===== config.mk =====
export PLATFORM = ihp-sg13g2
export DESIGN_NAME = psum_requant_drain
export DESIGN_NICKNAME = d
export VERILOG_FILES = /design/src/rtl/psum_requant_drain.sv
export SDC_FILE = /design/constraint.sdc
export NUM_CORES = 1
export LEC_CHECK = 0
export ABC_CLOCK_PERIOD_IN_PS = 2050
export BUFFER_PORTS_ARGS = -buffer_cell sg13g2_buf_2
export CELL_PAD_IN_SITES_DETAIL_PLACEMENT = 2
export CELL_PAD_IN_SITES_GLOBAL_PLACEMENT = 2
export CORE_MARGIN = 35
export CORE_UTILIZATION = 43
export CTS_CLUSTER_DIAMETER = 30
export CTS_CLUSTER_SIZE = 5
export DETAILED_ROUTE_END_ITERATION = 7
export PLACE_DENSITY = 0.9
export SLEW_MARGIN = 15
export SYNTH_ARGS = -nofsm -noshare
export SYNTH_HDL_FRONTEND = slang
export SYNTH_SLANG_ARGS = --single-unit

===== constraint.sdc =====
create_clock -name clk -period 2.05 [get_ports clk]
set_input_delay 0.3075 -clock clk [delete_from_list [all_inputs] [get_ports clk]]
set_output_delay 0.3075 -clock clk [all_outputs]
set_load 0.02 [all_outputs]

===== src/rtl/psum_requant_drain.sv =====
// Psum drain: adds bias, applies ReLU, requantizes (12,5) to (8,3) with rounding and saturation,
// then buffers results in a small FIFO toward activation writeback. Also counts saturation events.
module psum_requant_drain #(
  parameter int unsigned PSUM_DATA_SIZE = 12,
  parameter int unsigned PSUM_FRAC      = 5,
  parameter int unsigned ACT_DATA_SIZE  = 8,
  parameter int unsigned ACT_FRAC       = 3,
  parameter int unsigned FIFO_DEPTH     = 4,
  parameter int unsigned SAT_CNT_W      = 16
) (
  input  logic                      clk,
  input  logic                      rst,
  input  logic                      in_valid,
  output logic                      in_ready,
  input  logic [PSUM_DATA_SIZE-1:0] in_psum,
  input  logic [PSUM_DATA_SIZE-1:0] in_bias,
  input  logic                      relu_en,
  output logic                      out_valid,
  input  logic                      out_ready,
  output logic [ACT_DATA_SIZE-1:0]  out_act,
  input  logic                      sat_clr,
  output logic [SAT_CNT_W-1:0]      sat_count
);

  localparam int unsigned SH = PSUM_FRAC - ACT_FRAC;
  localparam int unsigned SW = PSUM_DATA_SIZE + 1;
  localparam int unsigned AW = $clog2(FIFO_DEPTH);
  localparam int unsigned CW = AW + 1;

  localparam logic signed [SW-1:0] B_MAX = SW'((2 ** (PSUM_DATA_SIZE - 1)) - 1);
  localparam logic signed [SW-1:0] B_MIN = ~B_MAX;
  localparam logic signed [SW-1:0] A_MAX = SW'((2 ** (ACT_DATA_SIZE - 1)) - 1);
  localparam logic signed [SW-1:0] A_MIN = ~A_MAX;
  localparam logic signed [SW-1:0] RND   = SW'(2 ** (SH - 1));

  logic                             s1_valid;
  logic signed [PSUM_DATA_SIZE-1:0] s1_b;
  logic                             s1_sat;
  logic                             s2_valid;
  logic [ACT_DATA_SIZE-1:0]         s2_act;
  logic                             s2_sat;

  logic [ACT_DATA_SIZE-1:0] mem [FIFO_DEPTH];
  logic [AW-1:0]            wr_ptr;
  logic [AW-1:0]            rd_ptr;
  logic [CW-1:0]            count;

  logic                             in_fire_c;
  logic                             push_c;
  logic                             pop_c;
  logic [CW-1:0]                    occ_c;
  logic signed [SW-1:0]             sum_c;
  logic signed [PSUM_DATA_SIZE-1:0] bsat_c;
  logic                             s1_sat_c;
  logic signed [SW-1:0]             relu_c;
  logic signed [SW-1:0]             rnd_c;
  logic [ACT_DATA_SIZE-1:0]         act_c;
  logic                             s2_clamp_c;

  // Occupancy counts in-flight stages so accepted samples always have a FIFO slot.
  assign occ_c     = count + CW'(s1_valid) + CW'(s2_valid);
  assign in_ready  = (occ_c < CW'(FIFO_DEPTH));
  assign in_fire_c = in_valid && in_ready;
  assign out_valid = (count != '0);
  assign out_act   = out_valid ? mem[rd_ptr] : '0;
  assign push_c    = s2_valid;
  assign pop_c     = out_valid && out_ready;

  // Bias add at one extra bit, clamped back to psum range.
  always_comb begin
    sum_c    = SW'($signed(in_psum)) + SW'($signed(in_bias));
    bsat_c   = sum_c[PSUM_DATA_SIZE-1:0];
    s1_sat_c = 1'b0;
    if (sum_c > B_MAX) begin
      bsat_c   = B_MAX[PSUM_DATA_SIZE-1:0];
      s1_sat_c = 1'b1;
    end else if (sum_c < B_MIN) begin
      bsat_c   = B_MIN[PSUM_DATA_SIZE-1:0];
      s1_sat_c = 1'b1;
    end
  end

  // ReLU, round half up, then narrow to activation range.
  always_comb begin
    relu_c = SW'(s1_b);
    if (relu_en && s1_b[PSUM_DATA_SIZE-1]) begin
      relu_c = '0;
    end
    rnd_c      = (relu_c + RND) >>> SH;
    act_c      = rnd_c[ACT_DATA_SIZE-1:0];
    s2_clamp_c = 1'b0;
    if (rnd_c > A_MAX) begin
      act_c      = A_MAX[ACT_DATA_SIZE-1:0];
      s2_clamp_c = 1'b1;
    end else if (rnd_c < A_MIN) begin
      act_c      = A_MIN[ACT_DATA_SIZE-1:0];
      s2_clamp_c = 1'b1;
    end
  end

  always_ff @(posedge clk or posedge rst) begin
    if (rst) begin
      s1_valid <= 1'b0;
      s1_b     <= '0;
      s1_sat   <= 1'b0;
      s2_valid <= 1'b0;
      s2_act   <= '0;
      s2_sat   <= 1'b0;
    end else begin
      s1_valid <= in_fire_c;
      if (in_fire_c) begin
        s1_b   <= bsat_c;
        s1_sat <= s1_sat_c;
      end
      s2_valid <= s1_valid;
      if (s1_valid) begin
        s2_act <= act_c;
        s2_sat <= s1_sat | s2_clamp_c;
      end
    end
  end

  always_ff @(posedge clk) begin
    if (push_c) begin
      mem[wr_ptr] <= s2_act;
    end
  end

  // FIFO pointers and count; simultaneous push and pop leave count unchanged.
  always_ff @(posedge clk or posedge rst) begin
    if (rst) begin
      wr_ptr <= '0;
      rd_ptr <= '0;
      count  <= '0;
    end else begin
      if (push_c) begin
        wr_ptr <= wr_ptr + AW'(1);
      end
      if (pop_c) begin
        rd_ptr <= rd_ptr + AW'(1);
      end
      if (push_c && !pop_c) begin
        count <= count + CW'(1);
      end else if (!push_c && pop_c) begin
        count <= count - CW'(1);
      end
    end
  end

  // Sticky saturation counter; clear wins over a same-cycle increment.
  always_ff @(posedge clk or posedge rst) begin
    if (rst) begin
      sat_count <= '0;
    end else if (sat_clr) begin
      sat_count <= '0;
    end else if (push_c && s2_sat && (sat_count != '1)) begin
      sat_count <= sat_count + SAT_CNT_W'(1);
    end
  end

endmodule

### Yosys cells after proc, flatten, opt, wreduce, memory -nomap -nowiden

Memory sizes are Yosys's and may differ from the RTL's.
Index checks and enable logic that the tools add are counted.

| operators by class | value |
|---|---|
| mux-type cells | 16 |
| add/subtract/negate cells | 9 |
| reduce and logical (&&, ||, !) cells | 12 |
| eq/ne operators | 1 |
| order comparisons | 5 |
| bitwise operators | 1 |

Operators with widths:

| operator | count |
|---|---|
| 2-to-1 mux 16 bit | 2 |
| 2-to-1 mux 12 bit | 2 |
| 2-to-1 mux 8 bit | 3 |
| adder 16 x 1 -> 16 bit (second input constant) | 1 |
| != test 16 bit (second input constant) | 1 |
| adder 12 x 12 -> 13 bit | 1 |
| adder 13 x 3 -> 13 bit (second input constant) | 1 |
| > comparator 13 x 12 -> 1 bit (second input constant) | 1 |
| less-than comparator 13 x 12 -> 1 bit (second input constant) | 1 |
| 2-to-1 mux 13 bit | 1 |
| > comparator 11 x 8 -> 1 bit (second input constant) | 1 |
| less-than comparator 11 x 8 -> 1 bit (second input constant) | 1 |
| logical AND 1 bit | 7 |
| adder 3 x 1 -> 3 bit | 2 |
| 2-to-1 mux 1 bit | 6 |
| 2-to-1 mux 3 bit | 2 |
| adder 2 x 1 -> 2 bit (second input constant) | 2 |
| nonzero test 2 bit | 2 |
| adder 3 x 1 -> 3 bit (second input constant) | 1 |
| less-than comparator 3 bit (second input constant) | 1 |
| nonzero test 3 bit | 1 |
| subtractor 3 x 1 -> 3 bit (second input constant) | 1 |
| logical NOT 1 bit | 2 |
| bitwise OR 1 bit | 1 |

| word-level totals | value |
|---|---|
| word-level logic and storage cells | 55 |
| input port bits | 30 |
| register bits after elaboration | 47 |
| memory bits (writable) | 32 |
| output and inout port bits | 26 |
| memories kept | 1 |

Memories:

| memory | words | bits a word | read ports | clocked after Yosys merged registers in | write ports | RTL line | RTL |
|---|---|---|---|---|---|---|---|
| mem | 4 | 8 | 1 | 0 | 1 | 43 | `logic [ACT_DATA_SIZE-1:0] mem [FIFO_DEPTH];` |

### Depth between registers and ports, before layout

Gate-level depths: netlist (run 1).

| logic depth | value |
|---|---|
| depth after elaboration | 7 |
| depth in mapped cells | 10 |

### Worst setup path after synthesis (run 1)

Ideal clock, no wire load.

| path | value |
|---|---|
| path kind | in2reg |
| from | input in_bias[5] |
| to | register s1_b[6] |
| required time | 1.931 ns |
| setup slack | 0.648 ns |
| setup time | 0.119 ns |
| arrival time | 1.283 ns |
| cell stages on the path | 9 |
| cell sequence | buf_8 -> o21ai_1 -> a221oi_1 -> nand3_1 -> a21oi_2 -> o21ai_1 -> buf_4 -> or2_2 -> nand3_1 |

| between the ends | value |
|---|---|
| word-level cells in the longest chain between the ends | 4 |

RTL lines:

| item | RTL line | RTL |
|---|---|---|
| start, declared | 16 | `input logic [PSUM_DATA_SIZE-1:0] in_bias,` |
| adder 12 x 12 -> 13 bit * | 71 | `sum_c = SW'($signed(in_psum)) + SW'($signed(in_bias));` |
| less-than comparator 13 x 12 -> 1 bit | 77 | `end else if (sum_c < B_MIN) begin` |
| 2-to-1 mux 12 bit | 77 |  |
| 2-to-1 mux 12 bit * | 74 | `if (sum_c > B_MAX) begin` |
| end signal, assigned | 112 | `s1_b <= bsat_c;` |
| end, declared | 37 | `logic signed [PSUM_DATA_SIZE-1:0] s1_b;` |

Every way passes the cells marked *; elsewhere a longest branch is shown, timed or not.
A chain may end at the register's enable or synchronous reset.

### Final worst setup path (run 1)

| path | value |
|---|---|
| from | register count[0] |
| to | output in_ready |

| between the ends | value |
|---|---|
| word-level cells in the longest chain between the ends | 3 |

RTL lines:

| item | RTL line | RTL |
|---|---|---|
| start, declared | 46 | `logic [CW-1:0] count;` |
| start signal, assigned | 143 | `count <= count + CW'(1);` |
| start signal, assigned | 145 | `count <= count - CW'(1);` |
| adder 3 x 1 -> 3 bit (2 in a row) | 61 | `assign occ_c = count + CW'(s1_valid) + CW'(s2_valid);` |
| less-than comparator 3 bit | 62 | `assign in_ready = (occ_c < CW'(FIFO_DEPTH));` |
| end, declared | 14 | `output logic in_ready,` |

No other way between the ends.

==> impl_metrics.py, run 1 <==
metrics = {
    "min_path": {
        "hold_start": "sat_clr",
        "hold_depth": 2,
        "hp-class": "input pin to flip-flop",
        "hold_end": "sat_count[12]",
    },
    "cells_and_area": {
        "post-route-cell-area_sq_um": 8970,
        "multiInputGateArea_sq_um": 3750,
        "num_antenna_cells": 0,
        "fillers": 1134,
        "regArea_sq_um": 3820,
        "fin_nets": 577,
        "drive_gt1_frac": 0.144,
        "final_cell_mix": "78 x dfrbpq_1, 56 x buf_2, 45 x nor2_1, 41 x mux2_1, 34 x a21oi_1",
        "areaGrowthSynthToFinish_pct": 11.2,
        "final_common_cell": "dfrbpq_1",
    },
    "setup_path": {
        "start_kind": "flip-flop",
        "rrSetupSlack_ns": 0.54,
        "crit_fanout": 7,
        "reg2regPathDepth": 8,
        "critPathKind": "flip-flop to primary output",
        "regToRegEndpoint": "s1_b[8]",
        "end_kind": "primary output",
        "worstPathArrival_ns": 1.38,
        "rr_startpoint": "count[0]",
        "worstPathRequired_ns": 1.74,
    },
    "die": {
        "coreArea_sq_um": 18100,
        "n_tap_cell": 0,
        "fp.dieH_microns": 207,
        "die_area_sq_um": 42800,
        "initial_core_util": 0.446,
        "num_rows": 35,
        "io_pins": 56,
        "die_w_microns": 207,
    },
    "grt": {
        "grt_max_degree": 17,
        "grt_overflow": 0,
        "grt_pass1_wl_mm": 25.9,
        "antenna_found_initial": 0,
        "grtUsageTotal": 0.0528,
        "grt_pass1_vias": 3683,
    },
    "drt": {
        "ant_nets": 0,
        "vias": 3381,
        "wl_metal3_mm": 6.40,
        "drt-total-wl_mm": 16.6,
        "first_pass_iters": 6,
        "avgViaCountPerCell": 6.18,
        "first_iter_violations": 135,
        "drc": 0,
        "metal2Wirelength_mm": 10.0,
        "wl_metal4_microns": 115,
        "wl_per_cell_microns": 30.3,
    },
    "clock_tree": {
        "clock_path_buffers": 2,
        "clk_latency_ns": 0.34,
        "cts_tree": "done",
        "clk_pin_slew_ns": 0.03,
        "cts.sinks": 78,
        "cts_resized": 0,
        "postCtsSetupBuffers": 0,
        "cts_hold_buf": 0,
        "numCtsBuffers": 17,
        "htreeDepth": 4,
        "cts_root_buffer": "buf_4",
    },
    "power_and_ir_drop": {
        "power.total_w": 0.00578,
        "p_leak_nw": 606,
        "peakVddDrop_v": 0.00589,
        "power_density_nw_per_um2": 644,
    },
    "run_status": {
        "violations": "fanout limit",
        "status": "finished, violations left",
    },
    "placement": {
        "dp_hpwl_mm": 13.3,
        "dpl_cell_area_sq_um": 8570,
        "port_buffers": 55,
        "place.gp.congestion": 0.512,
    },
    "sta": {
        "rsz0062_at_grt": "false",
        "period_needed_ns": 1.68,
        "fmax_ghz": 0.594,
        "fin_hold_ws_ns": 0.115,
        "final-setup-viol-count": 0,
        "relSlewSlack": 0.768,
        "skew_ns": 0.00459,
        "finalHoldViolCount": 0,
        "tightest_slew_ns": 0.583,
        "fin_crit_sh": 0.821,
        "slew_viol_final": 0,
        "fin_tns_setup_ns": 0,
        "drv_fanout": 1,
    },
    "yosys": {
        "seq_area_frac_synth": 0.473,
        "synth_seq_cells": 78,
        "yosys.cell_types.count": 37,
        "ys.flop_type": "dfrbpq_1",
        "syn_area_sq_um": 8070,
        "synth.avg_cell_area_sq_um": 17.7,
        "syn_inst": 456,
        "yosys_warnings": 1,
    },
    "run": {
        "maxCapViolCount": 0,
    },
}
[kinds of logic (layout without fill, tap and decap cells)]
| logic type | after synthesis | count (layout) | synth area share |
|---|---|---|---|
| buffers and inverters | 55 | 115 | 0.0605 |
| multiplexers | 49 | 49 | 0.130 |
| other | 1 | 32 | 0.000899 |
| flip-flops | 78 | 78 | 0.473 |
| AND/OR/NAND/NOR | 159 | 159 | 0.173 |
| XOR/XNOR | 44 | 44 | 0.0791 |
| AO/OA/AOI/OAI | 70 | 70 | 0.0834 |
[metal layers]
metal / global-route usage / part of all wire
Metal2: 0.143 / 0.61
Metal3: 0.0754 / 0.39
Metal4: 0 / 0.0069
Metal5: 0 / 0.00036
[worst max-delay path: stages (launching register included)]
cell	delay, ns
dfrbpq_1	0.29
nand2_1	0.09
a21oi_1	0.10
xor2_1	0.25
inv_1	0.16
buf_2	0.14
[report_power, final]
group	internal [W]	switching, W	total [W]
Sequential	0.00283	0.000345	0.00317
Combinational	0.000865	0.000763	0.00163
Clock	0.000591	0.000390	0.000981
[cell usage after synthesis, drive strengths merged, types with 4 or more instances]
| cell | number | share of area |
|---|---|---|
| mux4 | 8 | 0.038 |
| nand2b | 4 | 0.0045 |
| dfrbpq | 78 | 0.47 |
| inv | 22 | 0.015 |
| mux2 | 41 | 0.092 |
| nor2b | 10 | 0.011 |
| a21o | 4 | 0.0063 |
| a21oi | 35 | 0.040 |
| nor3 | 13 | 0.016 |
| xor2 | 20 | 0.036 |
| nor2 | 46 | 0.042 |
| and4 | 6 | 0.011 |
| nand4 | 6 | 0.0081 |
| buf | 33 | 0.045 |
| xnor2 | 24 | 0.043 |
| o21ai | 25 | 0.028 |
| nand3 | 29 | 0.033 |
| nand2 | 31 | 0.028 |
| a22oi | 4 | 0.0054 |
[metrics by stage]
stage | util | cells | setup WS [ns]
after floorplan | - | 487 | 0.648
after CTS | 0.496 | 547 | 0.317
after detailed placement | 0.473 | 528 | 0.304
final | 0.496 | 547 | 0.367
after global placement | 0.473 | 528 | 0.375
after global routing | 0.496 | 547 | 0.206
[registers in the layout, summed over array words and instances (netlist names)]
register,cells
s1_sat,1
rd_ptr,2
s1_valid,1
s1_b,11
count,3
s2_sat,1
sat_count,16
mem,32
push_c,1
wr_ptr,2
s2_act,8
[worst max-delay path by stage]
stage                     from       end  slack [ns]  depth (start not counted)
detailed placement  in_bias[0]   s1_b[6]        0.30                          8
global route          count[0]  in_ready        0.21                          5
CTS                   count[0]  in_ready        0.32                          5
global placement    in_bias[3]   s1_b[9]        0.38                          8
floorplan           in_bias[5]   s1_b[6]        0.65                          9
finish                count[0]  in_ready        0.37                          5
[cell type report]
type                            instances  area share
Tie cell                               32      0.0259
Clock inverter                          2     0.00121
Multi-Input combinational cell        322       0.418
Clock buffer                           17      0.0437
Timing Repair Buffer                   74      0.0712
Inverter                               22      0.0136
Sequential cell                        78       0.426
Note: power is estimated with default switching activity, not from simulation.
==> run 2, diff against run 1 <==
--- a/config.mk
+++ b/config.mk
@@ -5,16 +5,16 @@
 export SDC_FILE = /design/constraint.sdc
 export NUM_CORES = 1
 export LEC_CHECK = 0
-export ABC_CLOCK_PERIOD_IN_PS = 2050
+export ABC_CLOCK_PERIOD_IN_PS = 1500
 export BUFFER_PORTS_ARGS = -buffer_cell sg13g2_buf_2
 export CELL_PAD_IN_SITES_DETAIL_PLACEMENT = 2
 export CELL_PAD_IN_SITES_GLOBAL_PLACEMENT = 2
 export CORE_MARGIN = 35
-export CORE_UTILIZATION = 43
+export CORE_UTILIZATION = 36
 export CTS_CLUSTER_DIAMETER = 30
 export CTS_CLUSTER_SIZE = 5
 export DETAILED_ROUTE_END_ITERATION = 7
-export PLACE_DENSITY = 0.9
+export PLACE_DENSITY = 0.8
 export SLEW_MARGIN = 15
 export SYNTH_ARGS = -nofsm -noshare
 export SYNTH_HDL_FRONTEND = slang
==> constraint.sdc (replaced) <==
create_clock -name clk -period 1.5 [get_ports clk]
set_input_delay 0.225 -clock clk [delete_from_list [all_inputs] [get_ports clk]]
set_output_delay 0.225 -clock clk [all_outputs]
set_load 0.02 [all_outputs]
==> impl_metrics.py, run 2 (synthesis gave the netlist of run 1 again) <==
metrics = {
    "grt": {
        "grt_pass1_vias": 3816,
        "antenna_found_initial": 0,
        "grt_overflow": 0,
        "grt_pass1_wl_mm": 25.7,
        "grt_max_degree": 17,
        "grtUsageTotal": 0.0460,
    },
    "clock_tree": {
        "clk_latency_ns": 0.29,
        "clk_pin_slew_ns": 0.03,
        "cts.sinks": 78,
        "htreeDepth": 4,
        "clock_path_buffers": 2,
        "numCtsBuffers": 17,
        "cts_root_buffer": "buf_8",
        "cts_tree": "done",
    },
    "setup_path": {
        "worstPathCellList": "buf_1 -> mux4_1 -> nor2b_1 -> buf_2",
        "worstPathArrival_ns": 1.19,
        "critPathKind": "flip-flop to primary output",
        "crit_fanout": 6,
        "worstPathRequired_ns": 1.27,
        "crit_path_max_incr_delay_ns": 0.30,
        "end_kind": "primary output",
        "critPathSlowestCell": "mux4_1",
        "start_kind": "flip-flop",
    },
    "drt": {
        "first_iter_violations": 93,
        "wl_metal4_microns": 84,
        "drc": 0,
        "metal2Wirelength_mm": 9.48,
        "ant_nets": 0,
        "vias": 3356,
        "drt-total-wl_mm": 16.3,
        "wl_metal3_mm": 6.76,
        "first_pass_iters": 4,
        "avgViaCountPerCell": 5.95,
        "dr.max_layer_used": "Metal4",
        "wl_per_cell_microns": 29.0,
    },
    "sta": {
        "finalHoldViolCount": 0,
        "skew_ns": 0.00394,
        "relSlewSlack": 0.761,
        "fmax_ghz": 0.706,
        "tightest_slew_ns": 0.599,
        "rsz0062_at_grt": "false",
        "period_needed_ns": 1.42,
        "drv_fanout": 1,
        "fin_hold_ws_ns": 0.0926,
        "fin_crit_sh": 0.944,
        "final-setup-viol-count": 0,
        "slew_viol_final": 0,
        "fin_tns_setup_ns": 0,
    },
    "cells_and_area": {
        "stdcell_count": 564,
        "largest_reg_flops": 32,
        "regMostFlops": "mem",
        "final_cell_mix": "76 x dfrbpq_1, 60 x buf_2, 45 x nor2_1, 41 x mux2_1, 34 x a21oi_1",
        "final_common_cell": "dfrbpq_1",
        "fin_nets": 594,
        "top_regs": "mem: 32 flops, sat_count: 16 flops, s1_b: 11 flops",
        "areaGrowthSynthToFinish_pct": 17.4,
        "drive_gt1_frac": 0.154,
        "num_antenna_cells": 0,
    },
    "min_path": {
        "hp-class": "input pin to flip-flop",
    },
    "power_and_ir_drop": {
        "p_leak_nw": 797,
        "peakVddDrop_v": 0.00953,
        "power.total_w": 0.00884,
        "power_density_nw_per_um2": 933,
    },
    "die": {
        "n_tap_cell": 0,
        "die_w_microns": 220,
        "initial_core_util": 0.376,
        "io_pins": 56,
        "die_area_sq_um": 48300,
        "num_rows": 38,
        "coreArea_sq_um": 21400,
        "fp.dieH_microns": 220,
    },
    "placement": {
        "port_buffers": 55,
        "place_inst": 543,
        "dp_hpwl_mm": 12.9,
        "place.gp.congestion": 0.518,
    },
    "run": {
        "maxCapViolCount": 0,
    },
    "run_status": {
        "violations": "fanout limit",
        "status": "finished, violations left",
    },
}
[run 2: final cells by class]
class / instances / area [sq um]
Timing Repair Buffer: 91 / 777
Tie cell: 32 / 232
Clock buffer: 17 / 749
Inverter: 22 / 123
Multi-Input combinational cell: 322 / 3750
Clock inverter: 2 / 10.9
Sequential cell: 78 / 3820
Fill cell: 1368 / 12000
[run 2: metrics by stage]
stage	utilization	setup slack [ns]	cell area (sq um)
finish	0.442	0.0844	9470
global route	0.442	0.00164	9470
CTS	0.441	0.0210	9460
detailed placement	0.405	-0.0111	8690
global placement	0.405	0.0131	8690
floorplan	-	0.181	8300
[run 2: power by group]
part,total (W),internal (W),switching (W)
Combinational,0.00230,0.00122,0.00108
Clock,0.00226,0.00160,0.000666
Sequential,0.00428,0.00387,0.000406
Total,0.00884,0.00669,0.00215
[run 2: metal layers]
metal,GRT usage,vias up
Metal1,-,1818
Metal2,0.118,1522
Metal3,0.0712,16
Metal4,0,0
Metal5,0,-
[run 2: worst paths after layout]
| kind | from | to | slack, ns | cells past startpoint |
|---|---|---|---|---|
| setup / recovery | rd_ptr[0] | out_act[1] | 0.08 | 4 |
| hold reg to reg | s1_valid | push_c | 0.26 | 0 |
| hold / removal | sat_clr | sat_count[8] | 0.09 | 2 |
| min in group asynchronous | rst | sat_count[0] | 0.22 | 2 |
| setup reg to reg | sat_count[0] | sat_count[4] | 0.17 | 7 |
| max in group asynchronous | rst | sat_count[15] | 0.88 | 4 |
[run 2: repair_timing]
item / in CTS / in global routing
pin swaps: 0 / 1
resized for setup: 0 / 3
endpoints found under the setup margin: 1 / 5
hold buffers: 0 / 0
setup buffers: 1 / 1
[run 2: worst max-delay path: cells and delay by family, from the launching register on]
kind          cells  cell delay [ns]
mux               1             0.30
simple gates      1             0.08
buf+inv           2             0.34
flops             1             0.17
==> run 3, diff against run 2 <==
--- a/config.mk
+++ b/config.mk
@@ -5,16 +5,17 @@
 export SDC_FILE = /design/constraint.sdc
 export NUM_CORES = 1
 export LEC_CHECK = 0
+export ABC_AREA = 1
 export ABC_CLOCK_PERIOD_IN_PS = 1500
 export BUFFER_PORTS_ARGS = -buffer_cell sg13g2_buf_2
 export CELL_PAD_IN_SITES_DETAIL_PLACEMENT = 2
 export CELL_PAD_IN_SITES_GLOBAL_PLACEMENT = 2
 export CORE_MARGIN = 35
-export CORE_UTILIZATION = 36
+export CORE_UTILIZATION = 34
 export CTS_CLUSTER_DIAMETER = 30
 export CTS_CLUSTER_SIZE = 5
 export DETAILED_ROUTE_END_ITERATION = 7
-export PLACE_DENSITY = 0.8
+export PLACE_DENSITY = 0.81
 export SLEW_MARGIN = 15
 export SYNTH_ARGS = -nofsm -noshare
 export SYNTH_HDL_FRONTEND = slang
==> impl_metrics.py, run 3 <==
metrics = {
    "cells_and_area": {
        "regArea_sq_um": 3830,
        "regMostFlops": "mem",
        "drive_gt1_frac": 0.227,
        "top_regs": "mem: 32 flops, sat_count: 16 flops, s1_b: 11 flops",
        "areaGrowthSynthToFinish_pct": 37.4,
        "final_cell_mix": "137 x buf_1, 73 x dfrbpq_1, 70 x nand2_1, 69 x buf_2, 57 x o21ai_1",
        "fin_nets": 785,
        "post-route-cell-area_sq_um": 10400,
        "largest_reg_flops": 32,
        "multiInputGateArea_sq_um": 3390,
        "utilization": 0.486,
        "fillers": 1413,
        "final_common_cell": "buf_1",
        "num_antenna_cells": 0,
    },
    "clock_tree": {
        "numCtsBuffers": 17,
        "cts.sinks": 78,
        "htreeDepth": 4,
        "cts_root_buffer": "buf_8",
        "clk_pin_slew_ns": 0.03,
        "cts_tree": "done",
        "cts_hold_buf": 0,
        "clock_path_buffers": 2,
        "clk_latency_ns": 0.31,
    },
    "die": {
        "io_pins": 56,
        "n_tap_cell": 0,
        "initial_core_util": 0.354,
        "coreArea_sq_um": 21400,
        "die_area_sq_um": 48000,
        "die_w_microns": 219,
        "fp.dieH_microns": 219,
        "num_rows": 38,
    },
    "sta": {
        "rsz0062_at_grt": "true",
        "period_needed_ns": 1.81,
        "slew_viol_final": 0,
        "relSlewSlack": 0.882,
        "finalHoldViolCount": 0,
        "fin_hold_ws_ns": 0.163,
        "drv_fanout": 1,
        "skew_ns": 0.0167,
        "fin_ws_ns": -0.309,
        "tightest_slew_ns": 0.295,
        "fin_crit_sh": 1.21,
        "fmax_ghz": 0.553,
        "final-setup-viol-count": 31,
    },
    "grt": {
        "grtUsageTotal": 0.0560,
        "grt_overflow": 0,
        "grt_max_degree": 17,
        "grt_pass1_wl_mm": 30.8,
        "grt_pass1_vias": 4418,
        "antenna_found_initial": 0,
    },
    "drt": {
        "vias": 4176,
        "first_pass_iters": 4,
        "drc": 0,
        "avgViaCountPerCell": 5.44,
        "first_iter_violations": 157,
        "wl_metal3_mm": 7.75,
        "ant_nets": 0,
        "metal2Wirelength_mm": 13.3,
        "drt-total-wl_mm": 21.3,
        "wl_per_cell_microns": 27.8,
        "wl_metal4_microns": 282,
    },
    "yosys": {
        "synth_top_area_frac": 0.506,
        "syn_area_sq_um": 7560,
        "synthTopCellsByCount": "82 x nand2_1, 78 x dfrbpq_1, 68 x nor2_1",
        "synthTopCellsByArea": "dfrbpq_1 51%, nand2_1 7.9%, o21ai_1 6.8%",
        "yosys_warnings": 1,
        "ys.flop_type": "dfrbpq_1",
        "synth_seq_cells": 78,
        "yosys.area.top_type": "dfrbpq_1",
        "yosys.cell_types.count": 28,
        "synth_most_common_cell": "nand2_1",
        "seq_area_frac_synth": 0.506,
        "synth.avg_cell_area_sq_um": 14.5,
        "syn_inst": 521,
    },
    "setup_path": {
        "crit_fanout": 4,
        "end_kind": "flip-flop",
        "critPathSlowestCell": "dfrbpq_2",
        "crit_family": "simple AND/OR/NAND/NOR gates",
        "crit_path_max_incr_delay_ns": 0.19,
        "worstPathRequired_ns": 1.68,
        "start_kind": "flip-flop",
        "cpMostUsedCell": "nand3_1",
        "worstPathArrival_ns": 1.99,
        "rr_startpoint": "sat_count[2]",
        "crit_buf_inv": 2,
        "critPathKind": "flip-flop to flip-flop",
        "worstPathCellList": "nand3_1 -> nor2_2 -> nand3_1 -> nor2_2 -> nand3_1 -> nand2b_2 -> nor2_2 -> nand3_1 -> nor3_2 -> a21oi_2 -> inv_4 -> nor2b_2 -> buf_1 -> o21ai_1 -> nor2b_2",
        "crit_start": "sat_count[2]",
    },
    "placement": {
        "place.gp.congestion": 0.526,
        "place_ws_ns": -0.347,
        "port_buffers": 55,
        "dpl_cell_area_sq_um": 8830,
        "dp_hpwl_mm": 14.2,
    },
    "power_and_ir_drop": {
        "peakVddDrop_v": 0.0147,
        "p_leak_nw": 734,
        "power_density_nw_per_um2": 935,
    },
    "min_path": {
        "hp-class": "input pin to flip-flop",
        "hold_start": "sat_clr",
    },
    "run_status": {
        "status": "finished, violations left",
        "violations": "fanout limit, setup timing",
    },
    "run": {
        "maxCapViolCount": 0,
    },
}
[run 3: cell types whose count changed in the layout (fill, tap and decap cells not counted), moves of 13 or more]
cell,previous run,this run
o21ai_1,25,57
nand2b_1,4,24
nand2_1,31,70
xnor2_1,24,11
nand2_2,0,20
buf_1,30,137
inv_1,22,56
nor2_2,1,29
mux2_1,41,0
[run 3: final timing paths]
kind	endpoint	slack [ns]	cells past startpoint
min	sat_count[15]	0.16	2
max reg2reg	sat_count[7]	-0.31	15
max	sat_count[7]	-0.31	15
min in group asynchronous	sat_count[5]	0.29	2
max in group asynchronous	s1_b[5]	0.81	4
min reg2reg	mem[1][3]	0.29	2
[run 3: metal layers]
metal / GRT usage / part of all wire / up-vias
Metal1: - / - / 2173
Metal2: 0.158 / 0.62 / 1951
Metal3: 0.0749 / 0.36 / 52
Metal4: 0 / 0.013 / 0
Metal5: 0 / 0 / -
[run 3: final cells by class]
cell class,instances,share of cell area
Sequential cell,78,0.369
Multi-Input combinational cell,362,0.327
Timing Repair Buffer,200,0.163
Clock buffer,30,0.0813
Inverter,64,0.0364
Tie cell,32,0.0224
Clock inverter,2,0.00105
[run 3: cells by family (layout without fill, tap and decap cells)]
group / count (synthesis) / count (layout) / share of synthesized area
other cells: 1 / 32 / 0.000960
flops: 78 / 78 / 0.506
simple gates: 244 / 244 / 0.266
buf+inv: 80 / 296 / 0.0670
xor+xnor: 19 / 19 / 0.0365
compound gates: 99 / 99 / 0.124
[run 3: what timing repair did]
action                     CTS  global route
resized for setup           16            48
pin swaps                   11            34
setup endpoints to repair   23            47
setup buffers               28            43
cloned                       0             0
[run 3: stage by stage]
step / std cells / power (W) / setup TNS (ns)
detailed placement: 676 / 0.00692 / -7.08
finish: 768 / 0.00971 / -5.79
global placement: 676 / 0.00673 / -3.44
global route: 768 / 0.0102 / -10.85
floorplan: 552 / 0.00588 / -0.260
CTS: 735 / 0.00951 / -1.64
[run 3: where the power goes]
part           switching (W)  internal, W  total, W
logic                0.00185      0.00119   0.00304
registers           0.000286      0.00395   0.00424
clock network       0.000734      0.00170   0.00243
total                0.00287      0.00684   0.00971
[run 3: worst reg2reg max path, stage delays in order, from the launching register on]
cell and delay [ns]:
dfrbpq_2 0.19, nand3_1 0.11, nor2_2 0.09, nand3_1 0.09, nor2_2 0.10, nand3_1 0.10, nand2b_2 0.14, nor2_2 0.07
nand3_1 0.15, nor3_2 0.14, a21oi_2 0.12, inv_4 0.05, nor2b_2 0.04, buf_1 0.09, o21ai_1 0.15, nor2b_2 0.06
